--- src/rtl/matmul_sequencer.sv ---
// rtl/matmul_sequencer.sv - control FSM for the 8x8 signed matrix-multiply datapath
// Generates RAM A/B read addresses, MAC strobes, RAM C writes, done and a busy-cycle count.
module matmul_sequencer #(
   parameter int CNT_W = 11
) (
   input  logic             clk,
   input  logic             reset,
   input  logic             start,
   output logic [5:0]       addrA1,
   output logic [5:0]       addrA2,
   output logic [5:0]       addrB,
   output logic             macc_en,
   output logic             macc_clear,
   output logic [5:0]       addrC,
   output logic             mwrC,
   output logic             c_sel,
   output logic             done,
   output logic [CNT_W-1:0] clock_count,
   output logic [2:0]       state
);

   typedef enum logic [2:0] {
      S_IDLE  = 3'd0,
      S_MAC   = 3'd1,
      S_DRAIN = 3'd2,
      S_WR1   = 3'd3,
      S_WR2   = 3'd4,
      S_DONE  = 3'd5
   } state_t;

   state_t     cur, nxt;
   logic [2:0] k, nk;
   logic [2:0] i, ni;
   logic [1:0] p, np;
   logic       cnt_clr;
   logic       busy;

   assign state = cur;
   assign busy  = (cur == S_MAC) || (cur == S_DRAIN) || (cur == S_WR1) || (cur == S_WR2);

   always_comb begin
      nxt     = cur;
      nk      = k;
      np      = p;
      ni      = i;
      cnt_clr = 1'b0;
      case (cur)
         S_IDLE, S_DONE: begin
            if (start) begin
               nxt     = S_MAC;
               nk      = 3'd0;
               np      = 2'd0;
               ni      = 3'd0;
               cnt_clr = 1'b1;
            end
         end
         S_MAC: begin
            nk = k + 3'd1;
            if (k == 3'd7) nxt = S_DRAIN;
         end
         S_DRAIN: nxt = S_WR1;
         S_WR1:   nxt = S_WR2;
         S_WR2: begin
            np = p + 2'd1;
            if (p == 2'd3) ni = i + 3'd1;
            nxt = (i == 3'd7 && p == 2'd3) ? S_DONE : S_MAC;
         end
         default: nxt = S_IDLE;
      endcase
   end

   // Outputs are registered from the next-state values so they line up with the state they describe.
   always_ff @(posedge clk or negedge reset) begin
      if (!reset) begin
         cur         <= S_IDLE;
         k           <= 3'd0;
         p           <= 2'd0;
         i           <= 3'd0;
         clock_count <= '0;
         done        <= 1'b0;
         macc_en     <= 1'b0;
         macc_clear  <= 1'b0;
         mwrC        <= 1'b0;
         c_sel       <= 1'b0;
         addrA1      <= 6'd0;
         addrA2      <= 6'd0;
         addrB       <= 6'd0;
         addrC       <= 6'd0;
      end else begin
         cur <= nxt;
         k   <= nk;
         p   <= np;
         i   <= ni;
         if (cnt_clr)
            clock_count <= '0;
         else if (busy && clock_count != {CNT_W{1'b1}})
            clock_count <= clock_count + CNT_W'(1);
         macc_en    <= (cur == S_MAC);
         macc_clear <= (cur == S_MAC) && (k == 3'd0);
         addrA1     <= (nxt == S_MAC) ? {nk, np, 1'b0} : 6'd0;
         addrA2     <= (nxt == S_MAC) ? {nk, np, 1'b1} : 6'd0;
         addrB      <= (nxt == S_MAC) ? {ni, nk} : 6'd0;
         mwrC       <= (nxt == S_WR1) || (nxt == S_WR2);
         c_sel      <= (nxt == S_WR2);
         addrC      <= (nxt == S_WR1) ? {ni, np, 1'b0} :
                       (nxt == S_WR2) ? {ni, np, 1'b1} : 6'd0;
         done       <= (nxt == S_DONE);
      end
   end

endmodule

--- config.mk ---
export PLATFORM = asap7
export DESIGN_NAME = matmul_sequencer
export DESIGN_NICKNAME = d
export VERILOG_FILES = /design/src/rtl/matmul_sequencer.sv
export SDC_FILE = /design/constraint.sdc
export NUM_CORES = 1
export LEC_CHECK = 0
export BUFFER_PORTS_ARGS = -buffer_cell BUFx2_ASAP7_75t_R
export CAP_MARGIN = 20
export CORE_AREA = 1 1 9.1 9.3
export CORNER = BC
export CTS_BUF_LIST = BUFx8_ASAP7_75t_R
export DETAILED_ROUTE_END_ITERATION = 10
export DIE_AREA = 0 0 10.1 10.3
export GPL_TIMING_DRIVEN = 0
export HOLD_SLACK_MARGIN = 2.0
export PLACE_DENSITY = 0.73
export SLEW_MARGIN = 15
export SYNTH_ARGS = -nofsm -noshare
export SYNTH_HDL_FRONTEND = slang
export SYNTH_SLANG_ARGS = --single-unit
export TNS_END_PERCENT = 50
--- constraint.sdc ---
# times in ps, capacitances in fF
create_clock -name clk -period 210 [get_ports clk]
set_input_delay 31.5 -clock clk [delete_from_list [all_inputs] [get_ports clk]]
set_output_delay 31.5 -clock clk [all_outputs]
set_load 1 [all_outputs]
--- asap7_excerpts/config.mk ---
# Some lines of asap7/config.mk
# A value set with ?= is a default, which the design's own settings replace.
export DONT_USE_CELLS          = *x1p*_ASAP7* *xp*_ASAP7*
export DONT_USE_CELLS          += SDF* ICG*
export IO_PLACER_H             ?= M4
export IO_PLACER_V             ?= M5
export MIN_ROUTING_LAYER       ?= M2
export MIN_CLK_ROUTING_LAYER   ?= M4
export MAX_ROUTING_LAYER       ?= M7
--- asap7_excerpts/tech.lef ---
# Some lines of asap7/lef/asap7_tech_1x_201209.lef
LAYER M1
  TYPE ROUTING ;
  DIRECTION VERTICAL ;
  PITCH 0.036 ;
  WIDTH 0.018 ;
END M1
LAYER M2
  TYPE ROUTING ;
  DIRECTION HORIZONTAL ;
  WIDTH 0.018 ;
  PITCH 0.045 0.036 ;
END M2
LAYER M3
  TYPE ROUTING ;
  DIRECTION VERTICAL ;
  PITCH 0.036 ;
  WIDTH 0.018 ;
END M3
LAYER M4
  TYPE ROUTING ;
  DIRECTION HORIZONTAL ;
  PITCH 0.048 ;
  WIDTH 0.024 ;
END M4
LAYER M5
  TYPE ROUTING ;
  DIRECTION VERTICAL ;
  PITCH 0.048 ;
  WIDTH 0.024 ;
END M5
LAYER M6
  TYPE ROUTING ;
  DIRECTION HORIZONTAL ;
  PITCH 0.064 ;
  WIDTH 0.032 ;
END M6
LAYER M7
  TYPE ROUTING ;
  DIRECTION VERTICAL ;
  PITCH 0.064 ;
  WIDTH 0.032 ;
  TYPE ROUTING ;
  DIRECTION VERTICAL ;
END M7
# Some lines of asap7/lef/asap7sc7p5t_28_R_1x_220121a.lef
SITE asap7sc7p5t
  CLASS CORE ;
  SIZE 0.054 BY 0.270 ;
END asap7sc7p5t
--- asap7_excerpts/setRC.tcl ---
# Some lines of asap7/setRC.tcl
# kohm/um and fF/um, for estimates until the routed wires are extracted.
set_layer_rc -layer M2 -resistance 4.62311E-02 -capacitance 1.84542E-01
set_layer_rc -layer M3 -resistance 3.63251E-02 -capacitance 1.53955E-01
set_layer_rc -layer M4 -resistance 2.03083E-02 -capacitance 1.89434E-01
set_layer_rc -layer M5 -resistance 1.93005E-02 -capacitance 1.71593E-01
set_layer_rc -layer M6 -resistance 1.18619E-02 -capacitance 1.76146E-01
set_layer_rc -layer M7 -resistance 1.25311E-02 -capacitance 1.47030E-01
set_wire_rc -signal -resistance 3.23151E-02 -capacitance 1.73323E-01
set_wire_rc -clock -resistance 5.13971E-02 -capacitance 1.44549E-01
--- asap7_excerpts/cells.lib ---
/* Parts of the Liberty data used for synthesis and timing (excerpt, values as in the source). It
   holds, for a selection of cell families, the type with the most total area after synthesis of the
   first run. Some cells of the worst setup path after layout of the first run are included. Delay
   tables are given for some arcs of that path. All files have the units and conditions of the
   first. Other cells, attributes and tables are omitted. */
/* asap7/lib/NLDM/asap7sc7p5t_INVBUF_RVT_FF_nldm_220122.lib.gz */
library (asap7sc7p5t_INVBUF_RVT_FF_nldm_211120) {
  delay_model : table_lookup;
  capacitive_load_unit (1,ff);
  leakage_power_unit : "1pW";
  time_unit : "1ps";
  voltage_unit : "1V";
  nom_temperature : 0;
  nom_voltage : 0.77;
  operating_conditions (PVT_0P77V_0C) {
    process : 1;
    temperature : 0;
    voltage : 0.77;
  }
  lu_table_template (delay_template_7x7_x1) {
    variable_1 : input_net_transition;
    variable_2 : total_output_net_capacitance;
  }
  cell (BUFx2_ASAP7_75t_R) {
    area : 0.0729;
    pin (Y) {
      direction : output;
      function : "A";
      timing () {
        related_pin : "A";
        timing_sense : positive_unate;
        timing_type : combinational;
        cell_rise (delay_template_7x7_x1) {
          index_1 ("5, 10, 20, 40, 80, 160, 320");
          index_2 ("1.44, 2.88, 5.76, 11.52, 23.04, 46.08, 92.16");
          values ( \
            "12.833, 15.1458, 19.2469, 27.0069, 42.2618, 72.6543, 133.354", \
            "14.375, 16.6819, 20.7855, 28.5441, 43.7948, 74.1835, 134.892", \
            "17.1077, 19.4002, 23.4934, 31.2509, 46.5124, 76.8973, 137.61", \
            "20.8177, 23.184, 27.2907, 35.1222, 50.3904, 80.7705, 141.482", \
            "25.6039, 28.1015, 32.3042, 40.0777, 55.4388, 85.8452, 146.558", \
            "31.6728, 34.398, 38.8072, 46.5747, 61.8341, 92.0182, 152.527", \
            "38.4882, 41.6179, 46.4592, 54.3858, 69.8277, 100.137, 160.306" \
          );
        }
      }
    }
    pin (A) {
      direction : input;
      capacitance : 0.577042;
      rise_capacitance : 0.577042;
      fall_capacitance : 0.576706;
    }
  }
  cell (INVx1_ASAP7_75t_R) {
    area : 0.04374;
    leakage_power () {
      value : 32.6162;
    }
    pin (Y) {
      direction : output;
      function : "!A";
      timing () {
        related_pin : "A";
        timing_sense : negative_unate;
        timing_type : combinational;
        cell_rise (delay_template_7x7_x1) {
          index_1 ("5, 10, 20, 40, 80, 160, 320");
          index_2 ("0.72, 1.44, 2.88, 5.76, 11.52, 23.04, 46.08");
          values ( \
            "5.14806, 7.10554, 10.9386, 18.4988, 33.611, 63.8098, 124.057", \
            "6.61307, 8.77241, 12.5882, 20.1878, 35.2695, 65.3812, 125.717", \
            "8.68634, 11.5546, 16.0743, 23.6779, 38.7117, 68.7532, 129.057", \
            "11.5826, 15.3862, 21.4407, 30.6086, 45.8807, 76.0423, 136.01", \
            "15.5679, 20.7902, 28.861, 41.2033, 59.6935, 89.9615, 149.886", \
            "21.3729, 28.3053, 39.0587, 55.8996, 80.5968, 117.616, 178.899", \
            "30.1036, 39.2435, 53.6985, 75.924, 109.691, 159.007, 233.942" \
          );
        }
      }
    }
    pin (A) {
      direction : input;
      capacitance : 0.683716;
      rise_capacitance : 0.683678;
      fall_capacitance : 0.683716;
    }
  }
}
/* asap7/lib/NLDM/asap7sc7p5t_SIMPLE_RVT_FF_nldm_211120.lib.gz */
library (asap7sc7p5t_SIMPLE_RVT_FF_nldm_250407) {
  cell (AND3x1_ASAP7_75t_R) {
    area : 0.08748;
    cell_leakage_power : 64.4823;
    leakage_power () {
      value : 64.4823;
    }
    pin (Y) {
      direction : output;
      function : "(A * B * C)";
    }
    pin (A) {
      direction : input;
      capacitance : 0.653322;
      rise_capacitance : 0.652422;
      fall_capacitance : 0.653322;
    }
    pin (B) {
      direction : input;
      capacitance : 0.612447;
      rise_capacitance : 0.612447;
      fall_capacitance : 0.601276;
    }
    pin (C) {
      direction : input;
      capacitance : 0.645417;
      rise_capacitance : 0.645417;
      fall_capacitance : 0.633478;
    }
  }
}
/* asap7/lib/NLDM/asap7sc7p5t_SEQ_RVT_FF_nldm_220123.lib */
library (asap7sc7p5t_SEQ_RVT_FF_nldm_220123) {
  lu_table_template (delay_template_7x7) {
    variable_1 : input_net_transition;
    variable_2 : total_output_net_capacitance;
  }
  cell (DFFASRHQNx1_ASAP7_75t_R) {
    area : 0.37908;
    leakage_power () {
      value : 190.671;
    }
    pin (QN) {
      direction : output;
      function : "IQN";
      timing () {
        related_pin : "CLK";
        timing_sense : non_unate;
        timing_type : rising_edge;
        cell_fall (delay_template_7x7) {
          index_1 ("5, 10, 20, 40, 80, 160, 320");
          index_2 ("0.72, 1.44, 2.88, 5.76, 11.52, 23.04, 46.08");
          values ( \
            "36.5224, 40.4407, 46.7566, 56.3899, 71.9257, 99.6584, 153.253", \
            "38.0546, 41.9779, 48.2945, 57.9249, 73.4601, 101.169, 154.744", \
            "40.8568, 44.7739, 51.0991, 60.73, 76.2625, 103.966, 157.508", \
            "45.0069, 48.9207, 55.2367, 64.8754, 80.4174, 108.155, 161.747", \
            "50.5199, 54.4289, 60.7485, 70.3828, 85.9414, 113.695, 167.257", \
            "57.7569, 61.6462, 67.9493, 77.5765, 93.1119, 120.851, 174.49", \
            "66.8251, 70.6945, 76.9778, 86.5942, 102.135, 129.85, 183.41" \
          );
        }
      }
    }
    pin (CLK) {
      direction : input;
      capacitance : 0.503152;
      rise_capacitance : 0.503152;
      fall_capacitance : 0.502958;
    }
    pin (D) {
      direction : input;
      capacitance : 0.623429;
      rise_capacitance : 0.623429;
      fall_capacitance : 0.620511;
    }
    pin (RESETN) {
      direction : input;
      capacitance : 0.802909;
      rise_capacitance : 0.802909;
      fall_capacitance : 0.800303;
    }
    pin (SETN) {
      direction : input;
      capacitance : 1.16446;
      rise_capacitance : 1.16211;
      fall_capacitance : 1.16446;
    }
    ff (IQN,IQNN) {
      clear : "!SETN";
      clocked_on : "CLK";
      next_state : "!D";
      preset : "!RESETN";
    }
  }
}
### Yosys cells after proc, flatten, opt, wreduce, memory -nomap -nowiden

Cells that the tools add are included.

* bits in read-only memories: 0
* flip-flop bits (word level): 51
* output and inout bits: 43
* bits in latches: 0
* logic and storage cells: 62
* memories: 0
* RAM bits: 0
* input bits: 3

* shift operators: 0
* magnitude comparators: 0
* div/mod/pow operators: 0
* multipliers: 0
* $add $sub $neg: 4
* reductions and logical operators: 11
* eq/ne operators: 13
* multiplexer cells: 20
* bitwise logic cells: 0

Operators by type and width (number)
* 2-to-1 mux 6 bit: 5
* 2-to-1 mux 11 bit: 2
* == test 3 bit (second input constant): 6
* 2-to-1 mux 3 bit: 6
* case mux 3 bit (5 select lines): 1
* case mux 3 bit (2 select lines): 2
* adder 11 x 1 -> 11 bit (second input constant): 1
* != test 11 bit (second input constant): 1
* == test 3 x 2 -> 1 bit (second input constant): 3
* adder 3 x 1 -> 3 bit (second input constant): 2
* == test 3 x 1 -> 1 bit (second input constant): 2
* logical NOT 3 bit: 2
* logical OR 1 bit: 4
* case mux 2 bit (2 select lines): 1
* logical AND 1 bit: 3
* adder 2 x 1 -> 2 bit (second input constant): 1
* == test 2 bit (second input constant): 1
* 2-to-1 mux 1 bit: 2
* 2-to-1 mux 2 bit: 1
* nonzero test 2 bit: 1
* OR reduction 2 bit: 1

### Logic depth before layout (Yosys ltp)

Gate-level depths: netlist of the first run.

* depth after elaboration: 7
* mapped depth: 7
* gate-level depth less buffers: 5

### Worst setup path after synthesis of the first run

No wires, ideal clock.

* kind: reg-to-reg
* start point: register clock_count[1]
* end point: register clock_count[5]
* required time: 204.0 ps
* slack: 27.8 ps
* cell stages (with the launch flop): 7
* buffers on the path: 2
* library setup time: 6.0 ps
* clock period less this slack: 182.2 ps
* data arrival time: 176.2 ps
* cell sequence: DFFASRHQNx1 > OR4x1 > BUFx6f > OR3x1 > BUFx6f > AO31x2 > OA211x2

* word-level cells in the longest chain between the ends: 3
* elaborated cells on any way between the ends: 6
* those cells by class: add/sub (1); eq/ne (1); mux (2); reduce/logical (2)

RTL lines
* start: declaration: line 18 `output logic [CNT_W-1:0] clock_count,`
* start signal: assignment: line 97 `clock_count <= clock_count + CNT_W'(1);`
* adder 11 x 1 -> 11 bit / != test 11 bit (equally long branches): line 97, 96
* 2-to-1 mux 11 bit / logical AND 1 bit (equally long branches): line 96 `else if (busy && clock_count != {CNT_W{1'b1}})`
* 2-to-1 mux 11 bit / nonzero test 2 bit (equally long branches)

Parallel ways exist; a longest one is shown, timed or not. The select of a mux whose other input is x is not followed.
A chain may end at the register's enable or synchronous reset.

### Worst setup path after layout of the first run

* start point: register cur[1] (netlist: state[1])
* end point: output state[1]

RTL lines
* start: declaration: line 31 `state_t cur, nxt;`
* start signal: assignment: line 90 `cur <= nxt;`
* end: declaration: line 19 `output logic [2:0] state`

No word-level cell between the ends.

### Use of the excerpt's cells after synthesis of the first run

Cells by type
* DFFASRHQNx1: number 41, total area 15.542 sq um
* INVx1: number 39, total area 1.706 sq um
* AND3x1: number 16, total area 1.400 sq um
* BUFx2: number 11, total area 0.802 sq um
* other types (32): number 111, total area 12.364 sq um
* all cells: number 218, total area 31.814 sq um

### Worst setup path after layout of the first run, arc by arc

Loads are pin plus wire capacitance. Wire resistance can move a delay away from a plain table lookup.

* kind: reg-to-output
* launch clock arrival: 35.6 ps

Arcs
* DFFASRHQNx1: pins CLK->QN, transitions rise->fall, wire delay to the input 0.0 ps, slew at the input 11.8 ps, load 5.73 fF, cell delay 58.1 ps, output arrival 93.8 ps
* INVx1: pins A->Y, transitions fall->rise, wire delay to the input 0.3 ps, slew at the input 41.5 ps, load 2.71 fF, cell delay 20.9 ps, output arrival 115.0 ps
* BUFx2: pins A->Y, transitions rise->rise, wire delay to the input 0.1 ps, slew at the input 26.1 ps, load 8.77 fF, cell delay 28.0 ps, output arrival 143.0 ps
* BUFx2: pins A->Y, transitions rise->rise, wire delay to the input 2.2 ps, slew at the input 31.4 ps, load 1.38 fF, cell delay 19.1 ps, output arrival 164.2 ps

* data arrival time: 164.4 ps
* required time: 178.5 ps
* slack: 14.1 ps

==> results of run 1 <==
how the worst min path moves through the flow:
stage | startpoint | endpoint
floorplan | reset | addrA2[0]$_DFF_PN0_
global placement | clock_count[10]$_DFFE_PN0P_ | clock_count[10]$_DFFE_PN0P_
detailed placement | clock_count[10]$_DFFE_PN0P_ | clock_count[10]$_DFFE_PN0P_
CTS | reset | addrA2[1]$_DFF_PN0_
global route | reset | addrA2[1]$_DFF_PN0_
finish | reset | addrA2[1]$_DFF_PN0_
cells in the final DEF (no fill, tap or decap), drive strengths merged:
master     synthesis  final
OR3               12     12
AND4               2      2
AO221              1      1
AO31               5      5
TIEHI              1     41
AO21               6      6
OA31               2      2
TIELO              1      1
XNOR2              3      3
OA211              8      8
OR2                6      6
AO32               1      1
OAI21              6      6
DFFASRHQN         41     41
NAND2              2      2
MAJ                1      1
AND5               1      1
INV               40     42
OA21              10     10
OR4                7      7
AOI21              3      3
BUF               19     69
NOR2              10     10
AOI211             1      1
NAND3              1      1
AO22               1      1
AND2               9      9
AND3              16     16
OR5                1      1
NOR3               1      1
sequential cells by signal (all words and copies together) (netlist names):
name         count
clock_count     11
addrB            6
addrC            6
addrA2           3
i                3
k                3
state            3
p                2
done             1
macc_clear       1
macc_en          1
mwrC             1
cell usage after synthesis, drive strengths merged:
master     instances
AND5               1
AOI21              3
OR2                6
OA21              10
AO221              1
OR5                1
NOR2              10
AND2               9
DFFASRHQN         41
AO21               6
AND4               2
OR4                7
OA211              8
NAND3              1
BUF               19
XNOR2              3
AO31               5
NOR3               1
AND3              16
TIEHI              1
OA31               2
AOI211             1
TIELO              1
AO32               1
MAJ                1
OR3               12
NAND2              2
INV               40
AO22               1
OAI21              6
layer usage:
metal  up-vias  track usage, %
M1         852               -
M2        1169           14.62
M3         126           12.55
M4          25           3.025
M5           0           1.907
M6           0               0
M7           -               0
power by group:
group	internal, mW	switching (mW)
clock network	0.133	0.0994
registers	0.322	0.0666
logic	0.322	0.321
through the flow:
step / instances / power [mW] / worst slack [ps] / hold slack (ps) / area, sq um
after global placement: 362 / 1.033 / 19.66 / 42.80 / 38.52
after floorplan: 258 / 0.8944 / 27.81 / 14.60 / 33.56
final: 370 / 1.264 / 14.07 / 17.20 / 39.69
after CTS: 370 / 1.268 / 16.02 / 20.64 / 39.69
after global routing: 370 / 1.307 / 9.815 / 22.67 / 39.69
after detailed placement: 362 / 1.040 / 19.99 / 43.47 / 38.52
kinds of logic (layout without fill, tap and decap cells):
logic type                 Yosys count  after routing  share of synthesized area [%]
other                                2             42                         0.2750
xor gates and xnor gates             3              3                          1.512
DFF                                 41             41                          48.85
and+or+nand+nor                     68             68                          19.94
buffers and inverters               59            111                          11.09
adders and majority gates            1              1                         0.4125
AOI/OAI and AO/OA                   44             44                          17.92
cell type report:
type,count,area [sq um]
plain buffers,19,1.764
inverters,40,1.764
flip-flops and latches,41,15.54
clock buffers,6,1.050
clock inverters,2,0.1166
fillers,359,25.49
well taps,60,1.750
tie cells,42,1.837
multi-input cells,116,12.66
repair buffers,44,3.208
==> results by group, run 1 <==
Status
  – Outcome: complete, no violations

Floorplan
  – Die Height: 10.30 um
  – Die width: 10.10 um
  – Std-Cell Rows: 30
  – Core area: 65.17 sq um
  – Die area: 104.0 sq um
  – Starting Density: 48.81%
  – IO Pins: 46

Timing
  – Tcrit/Tclk final: 93.30%
  – Fmax achieved: 5104 MHz
  – Worst slew pin tran: 130.8 ps
  – Fin crit period: 195.9 ps
  – Relative slew slack: 59.11%
  – Max-slew violation count: 0
  – Final hold violation count: 0
  – RSZ-0062 raised after global routing: false
  – Count of final setup violators: 0
  – Final TNS setup: 0 ps
  – Skew final: 1.562 ps

Global routing
  – Gr ovfl total: 0
  – Largest net degree at the start of global routing: 42
  – First-pass GRT wire length: 880 um
  – Vias in the first global route: 1928
  – Gr usage total: 6.522%

Yosys
  – Synth top area cells: DFFASRHQNx1 49%, INVx1 5.4%, AND3x1 4.4%
  – Syn. warnings: 1
  – Post-synthesis cell type count: 36
  – Avg Inst Size Synth: 0.1459 sq um
  – Post-synthesis cell count: 218
  – Yosys top cell area share: 48.85%
  – Syn Std Cell Area: 31.81 sq um
  – #FFs+latches synth: 41
  – Share of the yosys chip area belonging to registers: 48.85%
  – Synth area leader: DFFASRHQNx1

Clock network
  – Sink Count: 41
  – Clock slew at reported path FFs: 12 ps
  – Maximum clock insertion buffer count: 2
  – Clock Latency Late Sink: 36 ps
  – CTS buffer count: 5
  – Clk root buf: BUFx8
  – TritonCTS clock tree: built
  – # H-tree levels: 2
  – Hold buffer count at cts: 0
  – Cts repair resizes: 0
  – Postcts setup bufs: 0

Critical path
  – CP Cell Sequence: INVx1, BUFx2, BUFx2
  – Critical path depth: 3
  – Worst R2R End: clock_count[9]$_DFFE_PN0P_
  – Crit path kind: reg -> out
  – CP max stage delay: 58 ps
  – Arrival time worst endpoint: 164 ps
  – Setup crit end: state[1]
  – Crit Path Max Fanout: 10
  – Reg-to-reg slack, setup: 17 ps
  – Slowest cell on the critical path: DFFASRHQNx1
  – Critical register-to-register path startpoint: clock_count[1]$_DFFE_PN0P_
  – Startpoint Class: register
  – Critical Path Start: state[1]$_DFF_PN0_
  – Setup crit end kind: output pin
  – Buffers & Inverters on Critical Path: 3
  – CP top delay family: buffers and inverters
  – CP dominant cell by count: BUFx2
  – Worst R2R Path Depth: 5
  – Required time of the critical path: 179 ps

Final layout
  – Final net count: 312
  – Fraction of layout cells with a size suffix above 1: 37.74%
  – Area Overhead vs Synth: 24.75%
  – ANT cells: 0
  – Fin util: 60.89%

Route
  – M3 wire length: 266 um
  – Routed length on M2: 193 um
  – Vias per cell: 5.870
  – Final ANT Viol Nets: 0
  – Remaining DRCs: 0
  – Iteration-0 DRC Markers: 47
  – Via Count: 2172
  – Routed wire length: 539 um
  – DR top layer: M5
  – Wirelength per Cell: 1.457 um
  – M4 WL: 64 um
  – Pre-antenna DRT Iters: 3

Placement
  – HPWL Detailed: 403.6 um
  – RePlAce Congestion: 0.5154
  – IO Port Bufs: 44

Power
  – Max VDD drop: 0.007969 V
  – PwrDens: 31840 nW/um^2
  – LEAKAGE: 19.80 nW

Hold path
  – HP Class: in -> async

Job
  – Max Cap Viol: 0
(Power assumes the default switching activity.)
==> run 2, diff against run 1 <==
--- a/config.mk
+++ b/config.mk
@@ -5,16 +5,17 @@
 export SDC_FILE = /design/constraint.sdc
 export NUM_CORES = 1
 export LEC_CHECK = 0
+export ABC_AREA = 1
 export BUFFER_PORTS_ARGS = -buffer_cell BUFx2_ASAP7_75t_R
 export CAP_MARGIN = 20
-export CORE_AREA = 1 1 9.1 9.3
+export CORE_AREA = 1 1 9.6 9.8
 export CORNER = BC
 export CTS_BUF_LIST = BUFx8_ASAP7_75t_R
 export DETAILED_ROUTE_END_ITERATION = 10
-export DIE_AREA = 0 0 10.1 10.3
+export DIE_AREA = 0 0 10.6 10.8
 export GPL_TIMING_DRIVEN = 0
 export HOLD_SLACK_MARGIN = 2.0
-export PLACE_DENSITY = 0.73
+export PLACE_DENSITY = 0.72
 export SLEW_MARGIN = 15
 export SYNTH_ARGS = -nofsm -noshare
 export SYNTH_HDL_FRONTEND = slang
==> results by group, run 2 <==
Critical path
  – Worst R2R Path Depth: 9 (was 5)
  – Worst R2R End: addrB[5]$_DFF_PN0_ (was clock_count[9]$_DFFE_PN0P_)
  – Arrival time worst endpoint: 219 ps (was 164 ps)
  – Crit Path Max Fanout: 6 (was 10)
  – Critical register-to-register path startpoint: state[2]$_DFF_PN0_ (was clock_count[1]$_DFFE_PN0P_)
  – Reg-to-reg slack, setup: 14 ps (was 17 ps)
  – Startpoint Class: register (unchanged)
  – Setup crit end kind: register (was output pin)
  – Crit path kind: reg -> reg (was reg -> out)
  – Required time of the critical path: 233 ps (was 179 ps)

Final layout
  – Regs by FF count: clock_count: 11 flops, addrB: 6 flops, addrC: 6 flops (unchanged)
  – Fraction of layout cells with a size suffix above 1: 35.01% (was 37.74%)
  – Most frequent cells in the layout: 54 x BUFx2, 48 x INVx1, 41 x DFFASRHQNx1, 41 x TIEHIx1, 23 x NOR2x1 (was 55 x BUFx2, 41 x DFFASRHQNx1, 41 x TIEHIx1)
  – ANT cells: 0 (unchanged)
  – Layout Cells excl Fill: 401 (was 370)
  – Most common cell after layout, fill and taps aside: BUFx2 (unchanged)
  – Fill count: 436 (was 359)
  – Max reg flops: 11 (unchanged)
  – Final net count: 340 (was 312)
  – Area Overhead vs Synth: 23.74% (was 24.75%)
  – Fin util: 59.59% (was 60.89%)
  – Biggest register: clock_count (unchanged)
  – Multi-input gate area: 15.31 sq um (was 12.66 sq um)
  – Register Area: 15.54 sq um (unchanged)

Timing
  – Final TNS setup: 0 ps (unchanged)
  – Fmax achieved: 5097 MHz (was 5104 MHz)
  – RSZ-0062 raised after global routing: false (unchanged)
  – Count of final setup violators: 0 (unchanged)
  – Skew final: 1.641 ps (was 1.562 ps)
  – Hold WS: 21.19 ps (was 17.20 ps)
  – Final hold violation count: 0 (unchanged)
  – Worst Slack Setup Final: 13.82 ps (was 14.07 ps)
  – Worst slew pin tran: 130.7 ps (was 130.8 ps)
  – Relative slew slack: 59.17% (was 59.11%)
  – Max-slew violation count: 0 (unchanged)
  – Fin crit period: 196.2 ps (was 195.9 ps)
  – Tcrit/Tclk final: 93.42% (was 93.30%)

Yosys
  – Main synth FF type: DFFASRHQNx1 (unchanged)
  – Most common cell in the synthesized netlist: INVx1 (was DFFASRHQNx1)
  – Post-synthesis cell count: 242 (was 218)
  – Synth cell count leaders: 48 x INVx1, 41 x DFFASRHQNx1, 23 x NOR2x1 (was 41 x DFFASRHQNx1, 39 x INVx1, 16 x AND3x1)
  – Async S/R FF share, synth: 100.0% (unchanged)
  – Syn Std Cell Area: 35.50 sq um (was 31.81 sq um)
  – Yosys top cell area share: 43.78% (was 48.85%)
  – Post-synthesis cell type count: 34 (was 36)
  – Share of the yosys chip area belonging to registers: 43.78% (was 48.85%)
  – Synth area leader: DFFASRHQNx1 (unchanged)
  – #FFs+latches synth: 41 (unchanged)
  – Avg Inst Size Synth: 0.1467 sq um (was 0.1459 sq um)
  – Syn. warnings: 1 (unchanged)
  – Synth top area cells: DFFASRHQNx1 44%, NOR2x2 6.2%, INVx1 5.9% (was DFFASRHQNx1 49%, INVx1 5.4%, AND3x1 4.4%)

Route
  – Via Count: 2145 (was 2172)
  – Iteration-0 DRC Markers: 16 (was 47)
  – Wirelength per Cell: 1.344 um (was 1.457 um)
  – Pre-antenna DRT Iters: 2 (was 3)
  – Routed wire length: 539 um (unchanged)
  – Vias per cell: 5.349 (was 5.870)
  – Final ANT Viol Nets: 0 (unchanged)
  – Remaining DRCs: 0 (unchanged)

Placement
  – RePlAce Congestion: 0.5531 (was 0.5154)
  – IO Port Bufs: 44 (unchanged)
  – HPWL Detailed: 421 um (was 403.6 um)
  – Dpl cells: 390 (was 362)
  – Dpl ws: -0.6942 ps (was 19.99 ps)

Hold path
  – HP Class: in -> async (unchanged)

Clock network
  – Hold buffer count at cts: 0 (unchanged)
  – TritonCTS clock tree: built (unchanged)
  – CTS buffer count: 5 (unchanged)
  – Clk root buf: BUFx8 (unchanged)
  – Cts repair resizes: 0 (unchanged)
  – Clock slew at reported path FFs: 12 ps (about the same)
  – Clock Latency Late Sink: 36 ps (about the same)
  – Sink Count: 41 (unchanged)
  – Maximum clock insertion buffer count: 2 (unchanged)
  – # H-tree levels: 2 (unchanged)

Floorplan
  – Die width: 10.60 um (was 10.10 um)
  – Std-Cell Rows: 32 (was 30)
  – IO Pins: 46 (unchanged)
  – Die Height: 10.80 um (was 10.30 um)
  – Core area: 73.72 sq um (was 65.17 sq um)
  – Die area: 114.5 sq um (was 104.0 sq um)
  – Starting Density: 48.16% (was 48.81%)

Global routing
  – Vias in the first global route: 2082 (was 1928)
  – Gr ovfl total: 0 (unchanged)
  – First-pass GRT wire length: 897 um (was 880 um)
  – Gr usage total: 6.193% (was 6.522%)
  – Largest net degree at the start of global routing: 42 (unchanged)

Job
  – Max Cap Viol: 0 (unchanged)

Status
  – Outcome: complete, no violations (unchanged)

Power
  – LEAKAGE: 25.39 nW (was 19.80 nW)
  – PwrDens: 16130 nW/um^2 (was 31840 nW/um^2)
  – Max VDD drop: 0.005213 V (was 0.007969 V)
[run 2: power by group]
part / leakage [nW] / switching (mW) / internal [mW]
clock network: 0.978 / 0.0988 / 0.132
registers: 4.57 / 0.0321 / 0.247
logic: 19.9 / 0.119 / 0.0792
total: 25.4 / 0.250 / 0.459
[run 2: worst max-delay path by stage]
| stage | from | end | slack, ps | depth (start not counted) |
|---|---|---|---|---|
| after floorplan | clock_count[1]$_DFFE_PN0P_ | clock_count[0]$_DFFE_PN0P_ | 16 | 6 |
| after global placement | clock_count[1]$_DFFE_PN0P_ | clock_count[0]$_DFFE_PN0P_ | -0.3 | 6 |
| after detailed placement | clock_count[1]$_DFFE_PN0P_ | clock_count[0]$_DFFE_PN0P_ | -0.7 | 6 |
| after CTS | state[2]$_DFF_PN0_ | addrB[5]$_DFF_PN0_ | 8 | 8 |
| after global routing | state[2]$_DFF_PN0_ | addrB[5]$_DFF_PN0_ | 6 | 9 |
| final | state[2]$_DFF_PN0_ | addrB[5]$_DFF_PN0_ | 14 | 9 |
[run 2: layout make-up]
type / instances / area share (%)
plain buffers: 15 / 3.850
clock buffers: 6 / 2.390
clock inverters: 1 / 0.1991
inverters: 56 / 6.538
multi-input cells: 128 / 34.85
flip-flops and latches: 41 / 35.38
well taps: 64 / 4.248
tie cells: 42 / 4.182
repair buffers: 48 / 8.364
[run 2: kinds of logic after synthesis]
| group | count (synthesis) | synth area share, % |
|---|---|---|
| other | 2 | 0.2464 |
| XOR/XNOR | 6 | 2.710 |
| AO/OA/AOI/OAI | 40 | 13.76 |
| AND/OR/NAND/NOR | 82 | 26.65 |
| buffers and inverters | 71 | 12.85 |
| flip-flops | 41 | 43.78 |
[run 2: worst max-delay path: stages (launching register included)]
cell and delay [ps]:
DFFASRHQNx1 48, BUFx12f 20, INVx8 8, OAI21x1 13, NOR3x2 21, INVx4 13, AOI21x1 16, NAND2x2 11
BUFx3 20, NOR2x2 7
[run 2: what timing repair did]
item                                    in CTS  in global routing
endpoints found under the setup margin       3                  7
pin swaps                                    1                  1
setup buffers                                1                  3
[run 2: metrics by stage]
| stage | total power [mW] | area (sq um) |
|---|---|---|
| after floorplan | 0.4374 | 37.25 |
| after global placement | 0.4816 | 42.33 |
| after detailed placement | 0.4842 | 42.33 |
| after CTS | 0.7142 | 43.61 |
| after global routing | 0.7342 | 43.93 |
| final | 0.7087 | 43.93 |
[run 2: metal layers]
layer / GRT usage [%] / routed length (um)
M2: 12.88 / 195
M3: 12.92 / 271
M4: 2.567 / 56
M5: 1.888 / 16
M6: 0 / 0
M7: 0 / 0
